--- config.mk ---
export PLATFORM = ihp-sg13g2
export DESIGN_NAME = pic_pc_sequencer_flat
export DESIGN_NICKNAME = d
export VERILOG_FILES = /design/src/rtl/pic_pc_sequencer_if.sv /design/src/rtl/pic_pc_sequencer.sv /design/src/flat_wrapper.sv
export SDC_FILE = /design/constraint.sdc
export NUM_CORES = 1
export LEC_CHECK = 0
export BUFFER_PORTS_ARGS = -buffer_cell sg13g2_buf_2
export CELL_PAD_IN_SITES_DETAIL_PLACEMENT = 1
export CELL_PAD_IN_SITES_GLOBAL_PLACEMENT = 2
export CORE_MARGIN = 24
export CORE_UTILIZATION = 47
export DETAILED_ROUTE_END_ITERATION = 10
export PLACE_DENSITY_LB_ADDON = 0.1
export SETUP_SLACK_MARGIN = 0.02
export SLEW_MARGIN = 20
export SYNTH_ARGS = -nofsm -noshare
export SYNTH_HDL_FRONTEND = slang
export SYNTH_SLANG_ARGS = --single-unit
--- constraint.sdc ---
create_clock -name clk -period 2.5 [get_ports clk]
set_input_delay 0.75 -clock clk [delete_from_list [all_inputs] [get_ports clk]]
set_output_delay 0.75 -clock clk [all_outputs]
set_load 0.05 [all_outputs]
--- src/rtl/pic_pc_sequencer_if.sv ---
// Handshake bundle between pic_pc_sequencer (master) and the decoder/fetch side (slave).
// Carries the end-of-cycle control requests and the phase, PC and status outputs.
interface pic_pc_sequencer_if #(
    parameter int unsigned PC_WIDTH = 13,
    parameter int unsigned PHASES   = 4
);
    localparam int unsigned QW = (PHASES > 2) ? $clog2(PHASES) : 1;

    logic                do_branch;
    logic                do_call;
    logic                do_ret;
    logic                do_skip;
    logic [PC_WIDTH-1:0] target;
    logic                int_req;
    logic [QW-1:0]       q_phase;
    logic                cycle_end;
    logic                instr_rd_en;
    logic [PC_WIDTH-1:0] pc_out;
    logic                exec_nop;
    logic                int_ack;
    logic                stack_ovf;
    logic                stack_unf;

    modport master (
        input  do_branch, do_call, do_ret, do_skip, target, int_req,
        output q_phase, cycle_end, instr_rd_en, pc_out, exec_nop, int_ack,
               stack_ovf, stack_unf
    );

    modport slave (
        output do_branch, do_call, do_ret, do_skip, target, int_req,
        input  q_phase, cycle_end, instr_rd_en, pc_out, exec_nop, int_ack,
               stack_ovf, stack_unf
    );
endinterface

--- src/rtl/pic_pc_sequencer.sv ---
// Q-phase counter, program counter and circular return stack for the midrange core.
// Define PIC_STACK_ERR_EN to enable the sticky stack_ovf / stack_unf flags.
module pic_pc_sequencer #(
    parameter int unsigned PC_WIDTH     = 13,
    parameter int unsigned PHASES       = 4,
    parameter int unsigned STACK_DEPTH  = 8,
    parameter int unsigned RESET_VECTOR = 0,
    parameter int unsigned INT_VECTOR   = 4
) (
    input logic                  clk,
    input logic                  rst,
    pic_pc_sequencer_if.master   bus
);
    localparam int unsigned QW  = (PHASES > 2) ? $clog2(PHASES) : 1;
    localparam int unsigned SPW = $clog2(STACK_DEPTH);

    logic [QW-1:0]       phase_q, phase_d;
    logic [PC_WIDTH-1:0] pc_q, pc_d;
    logic                nop_q, nop_d;
    logic                ack_q, ack_d;
    logic [SPW-1:0]      sp_q, sp_d;
    logic                push, pop;
    logic                cyc_end;
    logic [PC_WIDTH-1:0] pc_inc;
    logic [PC_WIDTH-1:0] stack_top;

    logic [PC_WIDTH-1:0] stack_mem [STACK_DEPTH];

    assign cyc_end   = (phase_q == QW'(PHASES - 1));
    assign pc_inc    = pc_q + PC_WIDTH'(1);
    assign stack_top = stack_mem[sp_q - SPW'(1)];

    always_comb begin
        phase_d = cyc_end ? '0 : phase_q + QW'(1);
        pc_d    = pc_q;
        nop_d   = nop_q;
        ack_d   = 1'b0;
        push    = 1'b0;
        pop     = 1'b0;
        if (cyc_end) begin
            if (nop_q) begin
                // Flushed slot: requests from the discarded instruction are ignored.
                pc_d  = pc_inc;
                nop_d = 1'b0;
            end else if (bus.do_ret) begin
                pop   = 1'b1;
                pc_d  = stack_top;
                nop_d = 1'b1;
            end else if (bus.do_call) begin
                push  = 1'b1;
                pc_d  = bus.target;
                nop_d = 1'b1;
            end else if (bus.do_branch) begin
                pc_d  = bus.target;
                nop_d = 1'b1;
            end else if (bus.do_skip) begin
                pc_d  = pc_inc;
                nop_d = 1'b1;
            end else if (bus.int_req) begin
                push  = 1'b1;
                pc_d  = PC_WIDTH'(INT_VECTOR);
                nop_d = 1'b1;
                ack_d = 1'b1;
            end else begin
                pc_d  = pc_inc;
            end
        end
    end

    always_comb begin
        sp_d = sp_q;
        if (push) begin
            sp_d = sp_q + SPW'(1);
        end else if (pop) begin
            sp_d = sp_q - SPW'(1);
        end
    end

    always_ff @(posedge clk or posedge rst) begin
        if (rst) begin
            phase_q <= '0;
            pc_q    <= PC_WIDTH'(RESET_VECTOR);
            nop_q   <= 1'b1;
            ack_q   <= 1'b0;
            sp_q    <= '0;
        end else begin
            phase_q <= phase_d;
            pc_q    <= pc_d;
            nop_q   <= nop_d;
            ack_q   <= ack_d;
            sp_q    <= sp_d;
        end
    end

    // Contents are deliberately left unreset; the pushed value is the prefetch address.
    always_ff @(posedge clk) begin
        if (push) begin
            stack_mem[sp_q] <= pc_q;
        end
    end

`ifdef PIC_STACK_ERR_EN
    localparam int unsigned CW = SPW + 1;

    logic [CW-1:0] cnt_q, cnt_d;
    logic          ovf_q, ovf_d;
    logic          unf_q, unf_d;
    logic          cnt_full, cnt_empty;

    assign cnt_full  = (cnt_q == CW'(STACK_DEPTH));
    assign cnt_empty = (cnt_q == '0);

    always_comb begin
        cnt_d = cnt_q;
        ovf_d = ovf_q;
        unf_d = unf_q;
        if (push) begin
            if (cnt_full) ovf_d = 1'b1;
            else          cnt_d = cnt_q + CW'(1);
        end else if (pop) begin
            if (cnt_empty) unf_d = 1'b1;
            else           cnt_d = cnt_q - CW'(1);
        end
    end

    always_ff @(posedge clk or posedge rst) begin
        if (rst) begin
            cnt_q <= '0;
            ovf_q <= 1'b0;
            unf_q <= 1'b0;
        end else begin
            cnt_q <= cnt_d;
            ovf_q <= ovf_d;
            unf_q <= unf_d;
        end
    end

    assign bus.stack_ovf = ovf_q;
    assign bus.stack_unf = unf_q;
`else
    assign bus.stack_ovf = 1'b0;
    assign bus.stack_unf = 1'b0;
`endif

    assign bus.q_phase     = phase_q;
    assign bus.cycle_end   = cyc_end;
    assign bus.instr_rd_en = (phase_q == '0);
    assign bus.pc_out      = pc_q;
    assign bus.exec_nop    = nop_q;
    assign bus.int_ack     = ack_q;
endmodule

--- src/flat_wrapper.sv ---
// flat-port wrapper written by rule: the top's interface ports become plain ports
module pic_pc_sequencer_flat 
#(
    parameter int unsigned PC_WIDTH     = 13,
    parameter int unsigned PHASES       = 4,
    parameter int unsigned STACK_DEPTH  = 8,
    parameter int unsigned RESET_VECTOR = 0,
    parameter int unsigned INT_VECTOR   = 4
)
  (clk, rst, bus_do_branch, bus_do_call, bus_do_ret, bus_do_skip, bus_target, bus_int_req, bus_q_phase, bus_cycle_end, bus_instr_rd_en, bus_pc_out, bus_exec_nop, bus_int_ack, bus_stack_ovf, bus_stack_unf);
  pic_pc_sequencer_if #(.PC_WIDTH(PC_WIDTH), .PHASES(PHASES)) bus_i ();
  input logic clk;
  input logic rst;
  input wire logic [$bits(bus_i.do_branch)-1:0] bus_do_branch;
  input wire logic [$bits(bus_i.do_call)-1:0] bus_do_call;
  input wire logic [$bits(bus_i.do_ret)-1:0] bus_do_ret;
  input wire logic [$bits(bus_i.do_skip)-1:0] bus_do_skip;
  input wire logic [$bits(bus_i.target)-1:0] bus_target;
  input wire logic [$bits(bus_i.int_req)-1:0] bus_int_req;
  output wire logic [$bits(bus_i.q_phase)-1:0] bus_q_phase;
  output wire logic [$bits(bus_i.cycle_end)-1:0] bus_cycle_end;
  output wire logic [$bits(bus_i.instr_rd_en)-1:0] bus_instr_rd_en;
  output wire logic [$bits(bus_i.pc_out)-1:0] bus_pc_out;
  output wire logic [$bits(bus_i.exec_nop)-1:0] bus_exec_nop;
  output wire logic [$bits(bus_i.int_ack)-1:0] bus_int_ack;
  output wire logic [$bits(bus_i.stack_ovf)-1:0] bus_stack_ovf;
  output wire logic [$bits(bus_i.stack_unf)-1:0] bus_stack_unf;
  assign bus_i.do_branch = bus_do_branch;
  assign bus_i.do_call = bus_do_call;
  assign bus_i.do_ret = bus_do_ret;
  assign bus_i.do_skip = bus_do_skip;
  assign bus_i.target = bus_target;
  assign bus_i.int_req = bus_int_req;
  assign bus_q_phase = bus_i.q_phase;
  assign bus_cycle_end = bus_i.cycle_end;
  assign bus_instr_rd_en = bus_i.instr_rd_en;
  assign bus_pc_out = bus_i.pc_out;
  assign bus_exec_nop = bus_i.exec_nop;
  assign bus_int_ack = bus_i.int_ack;
  assign bus_stack_ovf = bus_i.stack_ovf;
  assign bus_stack_unf = bus_i.stack_unf;
  pic_pc_sequencer #(.PC_WIDTH(PC_WIDTH), .PHASES(PHASES), .STACK_DEPTH(STACK_DEPTH), .RESET_VECTOR(RESET_VECTOR), .INT_VECTOR(INT_VECTOR)) u_core (.clk(clk), .rst(rst), .bus(bus_i));
endmodule
Yosys cells after proc, flatten, opt, wreduce, memory -nomap -nowiden
Memory sizes are Yosys's and may differ from the RTL's.
Index checks and enable logic that the tools add are counted.
- bits in latches: 0
- memories: 1
- memory bits (read-only): 0
- bits in writable memories: 104
- word-level logic and storage cells: 43
- input bits: 20
- output and inout port bits: 21
- register bits: 20
- $mul: 0
- reductions and logical operators: 2
- add/subtract/negate cells: 4
- shifts and indexed selects: 0
- muxes and demuxes: 30
- bitwise operators: 0
- order comparisons: 0
- div/mod/pow operators: 0
- equal/unequal tests: 1
- memory list (memory ; words ; width ; rd ports ; clocked after memory_dff ; write ports ; RTL line ; RTL):
    u_core.stack_mem ; 8 ; 13 ; 1 ; 0 ; 1 ; pic_pc_sequencer.sv:27 ; logic [PC_WIDTH-1:0] stack_mem [STACK_DEPTH];
- operators with widths (operator ; count):
    13-bit two-way mux ; 6
    1-bit two-way mux ; 21
    13-bit by 1-bit adder with 13-bit output (second input constant) ; 1
    3-bit two-way mux ; 2
    3-bit by 1-bit adder with 3-bit output (second input constant) ; 1
    3-bit by 1-bit subtractor with 3-bit output (second input constant) ; 1
    2-bit by 1-bit adder with 2-bit output (second input constant) ; 1
    2-bit == test (second input constant) ; 1
    2-bit logical NOT ; 1
    2-bit two-way mux ; 1
    2-bit nonzero test ; 1

Longest topological paths before layout
Gate-level depths: netlist of the first run.
- depth after elaboration: 9
- depth in mapped cells: 10
- mapped depth without buffers: 6

Worst setup path before layout of the first run
No wires, ideal clock.
- path kind: in2reg
- start: input port bus_do_ret
- end: memory u_core.stack_mem[3][7]
- path slack: 0.836 ns
- library setup time: 0.122 ns
- data required time: 2.378 ns
- arrival time: 1.542 ns
- stages on the path: 8
- buffers on the path: 3
- path through: nor2b_2 nand2_2 nor2_2 buf_8 and3_2 buf_8 buf_8 mux2_1
- cells in the longest elaborated chain, start to end: 5
- RTL lines (item ; RTL line ; RTL):
    start: declaration ; flat_wrapper.sv:16 ; input wire logic [$bits(bus_i.do_ret)-1:0] bus_do_ret;
    1-bit two-way mux ; pic_pc_sequencer.sv:45 ; end else if (bus.do_ret) begin
    1-bit two-way mux ; pic_pc_sequencer.sv:41 ; if (nop_q) begin
    1-bit two-way mux ; pic_pc_sequencer.sv:40 ; if (cyc_end) begin
    1-bit two-way mux ; pic_pc_sequencer.sv:97 ; if (push) begin
    1-bit two-way mux (not written as such) ; pic_pc_sequencer.sv:98 ; stack_mem[sp_q] <= pc_q;
    end: declaration ; pic_pc_sequencer.sv:27 ;
No other way between the ends.

Worst setup path after layout of the first run
- start: input port bus_do_ret
- end: memory u_core.stack_mem[3][8]
Same word-level chain as after synthesis.

==> results of run 1 <==
==> cells in the mapped netlist (2+ instances only) <==
cell	number	area, µm²
nand2b_1	16	145.2
dfrbpq_1	124	6075
nand2_2	3	32.66
buf_4	9	130.6
nand3_1	12	108.9
nor3_1	13	117.9
nand2_1	16	116.1
buf_1	26	188.7
nor2_2	2	21.77
buf_2	8	72.58
and4_1	2	29.03
and3_2	2	25.40
nand4_1	10	108.9
buf_8	9	212.3
a21o_1	4	50.80
o21ai_1	30	272.2
a21oi_1	15	136.1
mux4_1	11	419.1
nor4_1	4	43.55
or2_1	3	27.22
inv_1	16	87.09
nor2b_1	6	54.43
mux2_1	115	2087
nor2_1	14	101.6
a22oi_1	18	195.3
and2_1	11	99.79
a221oi_1	9	130.6
xnor2_1	5	72.58
==> critical path, cell delays in order <==
cell and delay [ns]:
buf_2 0.08, nor2b_2 0.15, nand2_2 0.11, nor2_2 0.14, buf_1 0.18, and3_2 0.24, buf_1 0.26, mux2_1 0.21
==> flip-flops by register name, indices dropped and copies added, names as in the netlist <==
name,cells
u_core.bus.int_ack,1
u_core.bus.exec_nop,1
u_core.bus.q_phase,2
u_core.sp_q,3
u_core.bus.pc_out,13
u_core.stack_mem,104
==> cell families after synthesis <==
logic type | count (synthesis) | synth area share, %
compound gates | 77 | 7.063
mux | 126 | 22.14
other cells | 2 | 0.1282
xor+xnor | 6 | 0.7694
buf+inv | 71 | 6.668
simple gates | 118 | 9.569
flops | 124 | 53.67
==> power by group through the flow <==
stage	clock network [mW]	registers, mW	logic [mW]
2_1_floorplan	0	3.42	1.00
3_3_place_gp	0	3.39	1.49
3_5_place_dp	0	3.40	1.51
4_1_cts	2.68	3.38	1.53
5_1_grt	2.78	3.41	1.65
6_report	2.66	3.38	1.51
==> final timing paths <==
path	cells after the start	to	from	slack, ns
worst max-delay path	8	u_core.stack_mem[3][8]	bus_do_ret	0.63
worst min-delay path	1	u_core.bus.q_phase[0]	u_core.bus.q_phase[0]	0.31
worst max register to register	8	u_core.bus.pc_out[5]	u_core.sp_q[0]	0.71
worst min register to register	1	u_core.bus.q_phase[0]	u_core.bus.q_phase[0]	0.31
max in group asynchronous	3	u_core.sp_q[1]	rst	1.46
min in group asynchronous	2	u_core.bus.q_phase[1]	rst	0.72
==> metal layers <==
metal / global-route usage [%] / up-vias / routed length, µm
Metal5: 0 / - / 37
Metal3: 13.21 / 66 / 11180
Metal1: - / 2277 / -
Metal4: 0.3067 / 3 / 690
Metal2: 19.75 / 2096 / 12770
==> cells in the final DEF, fill, tap and decap left out, drive strengths merged, types with 13 or more instances in the layout <==
| cell | count |
|---|---|
| a21oi | 16 |
| nand2 | 19 |
| inv | 22 |
| nor3 | 13 |
| a22oi | 18 |
| nor2 | 16 |
| dfrbpq | 124 |
| nand2b | 16 |
| o21ai | 30 |
| tiehi | 104 |
| mux2 | 115 |
| buf | 145 |
==> area by class of cell <==
cell class                 count  share of cell area, %
clock inverter                 4                 0.1587
timing repair buffer          96                  5.607
clock buffer                  49                  10.96
sequential                   124                  44.27
inverter                      18                 0.7670
tie                          106                  5.607
multi-input combinational    327                  32.62
==> results.py, run 1 <==
metrics = {
    "outcome": {
        "status": "finished with violations",
        "failed_checks": "max-fanout violations",
    },
    "floorplan": {
        "io_pins": 41,
        "die_x_um": 203.2,
        "die_h_um": 203.2,
        "start_util_pct": 48.29,
        "rows": 40,
        "nWellTaps": 0,
        "fp.coreArea_um2": 23440,
        "die-area_um2": 41290,
    },
    "sta": {
        "fin_worst_skew_ns": 0.003642,
        "slew_headroom_pct": 77.67,
        "worstMarginPinSlew_ns": 0.5599,
        "rsz0062_at_grt": "no",
        "fanout_violations": 1,
        "fin_crit_ns": 1.865,
        "setup-tns-final_ns": 0,
        "maxSlewViolCount": 0,
        "period_share_pct": 74.61,
        "holdWs_ns": 0.3096,
        "layout_setup_ws_ns": 0.6347,
        "setup_viol": 0,
        "hold_viol_final": 0,
        "fmax_mhz": 536.1,
    },
    "global_routing": {
        "grt_pass1_wl_mm": 37.59,
        "grt_pass1_vias": 4930,
        "grt.overflow.total": 0,
        "antenna_found_initial": 0,
        "grt_max_degree": 17,
        "grtUsageTotal_pct": 8.139,
    },
    "route": {
        "wire_per_inst_um": 34.10,
        "post-route-drc-count": 0,
        "wirelength_mm": 24.69,
        "num_vias": 4442,
        "dr.first_iter.drc_count": 206,
        "ant_nets": 0,
        "avgViaCountPerCell": 6.135,
        "firstDrtPassIters": 4,
    },
    "pwr": {
        "p_int_mw": 5.721,
        "combPwrFrac_pct": 20.0,
        "power_frac_seq_pct": 44.7,
        "swShare_pct": 24.26,
        "p_leak_nw": 637.5,
        "power.switching_mw": 1.832,
        "total_power_mw": 7.554,
        "clkPwrFrac_pct": 35.2,
        "power_density_nw_per_um2": 550.5,
        "ir_drop_mv": 8.626,
    },
    "layout": {
        "final_cell_area_um2": 13720,
        "finalNonFillerCells": 724,
        "final_util_pct": 58.53,
        "fillCellCount": 1418,
        "nets": 742,
        "seq_area_um2": 6075,
        "multi_input_area_um2": 4476,
        "num_antenna_cells": 0,
        "drive_gt1_share_pct": 13.81,
        "area_delta_synth_final_pct": 21.21,
    },
    "synthesis": {
        "ys_types": 39,
        "synthesis.area_um2": 11320,
        "seq_area_frac_synth_pct": 53.67,
        "synth-seq-cells": 124,
        "ys.flop_type": "dfrbpq_1",
        "ys_warn_count": 1,
        "avgSynthCellArea_um2": 21.60,
        "syn_inst": 524,
    },
    "placement": {
        "dp_slack_ns": 0.2853,
        "placed_area_um2": 12190,
        "io_buffers": 38,
        "dp.cells": 671,
        "gp_congestion": 0.5291,
        "dp_hpwl_mm": 18.18,
    },
    "min_path": {
        "hp-class": "flop to flop",
    },
    "clock_tree": {
        "hold_buffers": 0,
        "ctsRootBufferMaster": "buf_8",
        "cts_buffer_depth": 3,
        "clk_pin_slew_worst_paths_ns": 0.02,
        "cts_setup_buffers": 0,
        "h-tree-depth": 5,
        "cts_resized": 0,
        "cts.sinks": 124,
        "insertion_delay_ns": 0.37,
        "cts_tree": "built",
        "cts_buffers": 49,
    },
    "worst_setup_path": {
        "cp_data_required_time_ns": 2.75,
        "end_kind": "flop",
        "crit_type": "input port to flop",
        "crit_fanout": 8,
        "arrival_ns": 2.11,
        "cp-start-kind": "input port",
    },
    "job": {
        "max_cap_violations": 0,
    },
}
Power figures use the tool's default switching activity.
==> run 2, diff against run 1 <==
--- a/config.mk
+++ b/config.mk
@@ -9,7 +9,7 @@
 export CELL_PAD_IN_SITES_DETAIL_PLACEMENT = 1
 export CELL_PAD_IN_SITES_GLOBAL_PLACEMENT = 2
 export CORE_MARGIN = 24
-export CORE_UTILIZATION = 47
+export CORE_UTILIZATION = 40
 export DETAILED_ROUTE_END_ITERATION = 10
 export PLACE_DENSITY_LB_ADDON = 0.1
 export SETUP_SLACK_MARGIN = 0.02
==> constraint.sdc (replaced) <==
create_clock -name clk -period 1.65 [get_ports clk]
set_input_delay 0.495 -clock clk [delete_from_list [all_inputs] [get_ports clk]]
set_output_delay 0.495 -clock clk [all_outputs]
set_load 0.05 [all_outputs]
==> run 2 against run 1 <==
The flow still finishes with violations (max-fanout violations). Non-clock buffer count up 13. Design area up 1.3%. Flip-flop and latch count unchanged. Clock-buffer cell count unchanged. First-iteration DRC count down 26%. Die area up 13%. Final cell count up 1.8%. Utilization down 7.6 points. Global-route usage down 0.99 points. Wire length down 0.58%. Critical path depth down 6. Sequential power up 52%. Largest cell class unchanged. Largest power group unchanged. Highest routed layer is now Metal4.
==> results.py, run 2 (same netlist as run 1, synthesis figures left out) <==
metrics = {
    "outcome": {
        "status": "finished with violations",
        "failed_checks": "max-fanout violations",
    },
    "sta": {
        "fmax_mhz": 691.4,
        "slew_headroom_pct": 82.70,
        "fin_worst_skew_ns": 0.005123,
        "maxSlewViolCount": 0,
        "fanout_violations": 1,
        "worstMarginPinSlew_ns": 0.4339,
        "period_share_pct": 87.66,
        "hold_viol_final": 0,
        "layout_setup_ws_ns": 0.2037,
        "rsz0062_at_grt": "no",
        "fin_crit_ns": 1.446,
        "setup_viol": 0,
    },
    "clock_tree": {
        "hold_buffers": 0,
        "insertion_delay_ns": 0.37,
        "cts_tree": "built",
        "clk_pin_slew_worst_paths_ns": 0.02,
        "cts_setup_buffers": 0,
        "ctsRootBufferMaster": "buf_8",
        "cts_resized": 0,
        "h-tree-depth": 5,
        "cts_buffer_depth": 3,
        "cts_buffers": 49,
        "cts.sinks": 124,
    },
    "worst_setup_path": {
        "rr_worst_depth": 6,
        "arrival_ns": 0.95,
        "crit_type": "flop to output pin",
        "slowest_stage": "buf_2",
        "path_depth": 2,
        "r2r-start": "u_core.sp_q[1]",
        "r2r_end": "u_core.stack_mem[3][3]",
        "cp_top_family": "buffers and inverters",
        "critPathLaunch": "u_core.bus.pc_out[1]",
        "crit_path_end": "bus_pc_out[1]",
        "max_stage_delay_ns": 0.20,
        "crit_fanout": 8,
        "cp-start-kind": "flop",
        "end_kind": "output pin",
        "r2r_setup_slack_ns": 0.21,
        "cp_data_required_time_ns": 1.15,
        "crit_chain": "buf_1, buf_2",
        "path_buf_inv": 2,
    },
    "min_path": {
        "holdCritStartpoint": "u_core.bus.q_phase[0]",
        "hp-class": "flop to flop",
    },
    "route": {
        "wl_metal2_mm": 12.67,
        "wirelength_mm": 24.54,
        "post-route-drc-count": 0,
        "ant_nets": 0,
        "dr_wl_metal3_mm": 11.62,
        "num_vias": 4455,
        "top_layer": "Metal4",
        "wl_metal4_um": 252,
        "avgViaCountPerCell": 6.045,
        "firstDrtPassIters": 4,
        "wire_per_inst_um": 33.30,
        "dr.first_iter.drc_count": 152,
    },
    "floorplan": {
        "rows": 43,
        "io_pins": 41,
        "start_util_pct": 41.46,
        "die-area_um2": 46750,
        "die_x_um": 216.2,
        "die_h_um": 216.2,
        "fp.coreArea_um2": 27310,
        "nWellTaps": 0,
    },
    "pwr": {
        "swShare_pct": 23.89,
        "power_density_nw_per_um2": 821.8,
        "combPwrFrac_pct": 19.7,
        "ir_drop_mv": 6.844,
        "p_int_mw": 8.696,
        "p_leak_nw": 867.3,
        "total_power_mw": 11.43,
        "power_frac_seq_pct": 44.9,
        "power.switching_mw": 2.730,
        "clkPwrFrac_pct": 35.3,
    },
    "layout": {
        "nets": 755,
        "largest_reg_flops": 104,
        "layout_common_cells": "dfrbpq_1, mux2_1, tiehi",
        "final_common_cell": "dfrbpq_1",
        "fillCellCount": 1721,
        "num_antenna_cells": 0,
        "largest_register": "u_core.stack_mem",
        "area_delta_synth_final_pct": 22.84,
        "drive_gt1_share_pct": 16.55,
    },
    "placement": {
        "dp_hpwl_mm": 18.32,
        "dp_slack_ns": -0.009207,
        "io_buffers": 38,
        "gp_congestion": 0.5312,
    },
    "global_routing": {
        "grt_pass1_wl_mm": 37.71,
        "grt_pass1_vias": 5103,
        "grt_max_degree": 17,
        "grt.overflow.total": 0,
        "grtUsageTotal_pct": 7.152,
        "antenna_found_initial": 0,
    },
    "job": {
        "max_cap_violations": 0,
    },
}
run 2: changes by cell type in the layout (fill, tap and decap cells not counted):
cell | before | now
buf_8 | 33 | 35
buf_1 | 56 | 47
buf_2 | 40 | 56
buf_4 | 0 | 4
run 2: stage by stage:
stage               setup TNS, ns  std cells  util, %  hold slack [ns]  area (µm²)
global route                    0        737    50.92           0.3233       13910
global placement                0        684    45.34           0.3013       12380
floorplan                       0        628        -           0.2967       12070
CTS                             0        737    50.92           0.3156       13910
finish                          0        737    50.92           0.3121       13910
detailed placement       -0.04051        684    45.34           0.3073       12380
run 2: cell type report:
class | count | area [µm²] | share of cell area, %
Timing Repair Buffer | 109 | 954.4 | 6.863
Clock inverter | 4 | 21.77 | 0.1566
Clock buffer | 49 | 1504 | 10.82
Inverter | 18 | 105.2 | 0.7568
Tie cell | 106 | 769.3 | 5.532
Multi-Input combinational cell | 327 | 4476 | 32.19
Sequential cell | 124 | 6075 | 43.68
run 2: worst min-delay path by stage:
| stage | slack, ns | to | cells after the start |
|---|---|---|---|
| floorplan | 0.30 | u_core.stack_mem[1][3] | 1 |
| global placement | 0.30 | u_core.bus.q_phase[0] | 1 |
| detailed placement | 0.31 | u_core.bus.q_phase[0] | 1 |
| CTS | 0.32 | u_core.bus.q_phase[0] | 1 |
| global route | 0.32 | u_core.stack_mem[1][11] | 1 |
| finish | 0.31 | u_core.bus.q_phase[0] | 1 |
run 2: per-layer routing:
layer | vias up | track usage [%]
Metal2 | 2110 | 16.90
Metal5 | - | 0
Metal1 | 2307 | -
Metal3 | 38 | 12.06
Metal4 | 0 | 0.1384
run 2: power by group through the flow:
stage / clock [mW] / combinational [mW] / sequential, mW
4_1_cts: 4.06 / 2.28 / 5.15
3_5_place_dp: 0 / 2.27 / 5.17
3_3_place_gp: 0 / 2.25 / 5.16
5_1_grt: 4.22 / 2.46 / 5.20
6_report: 4.04 / 2.25 / 5.13
2_1_floorplan: 0 / 1.52 / 5.18
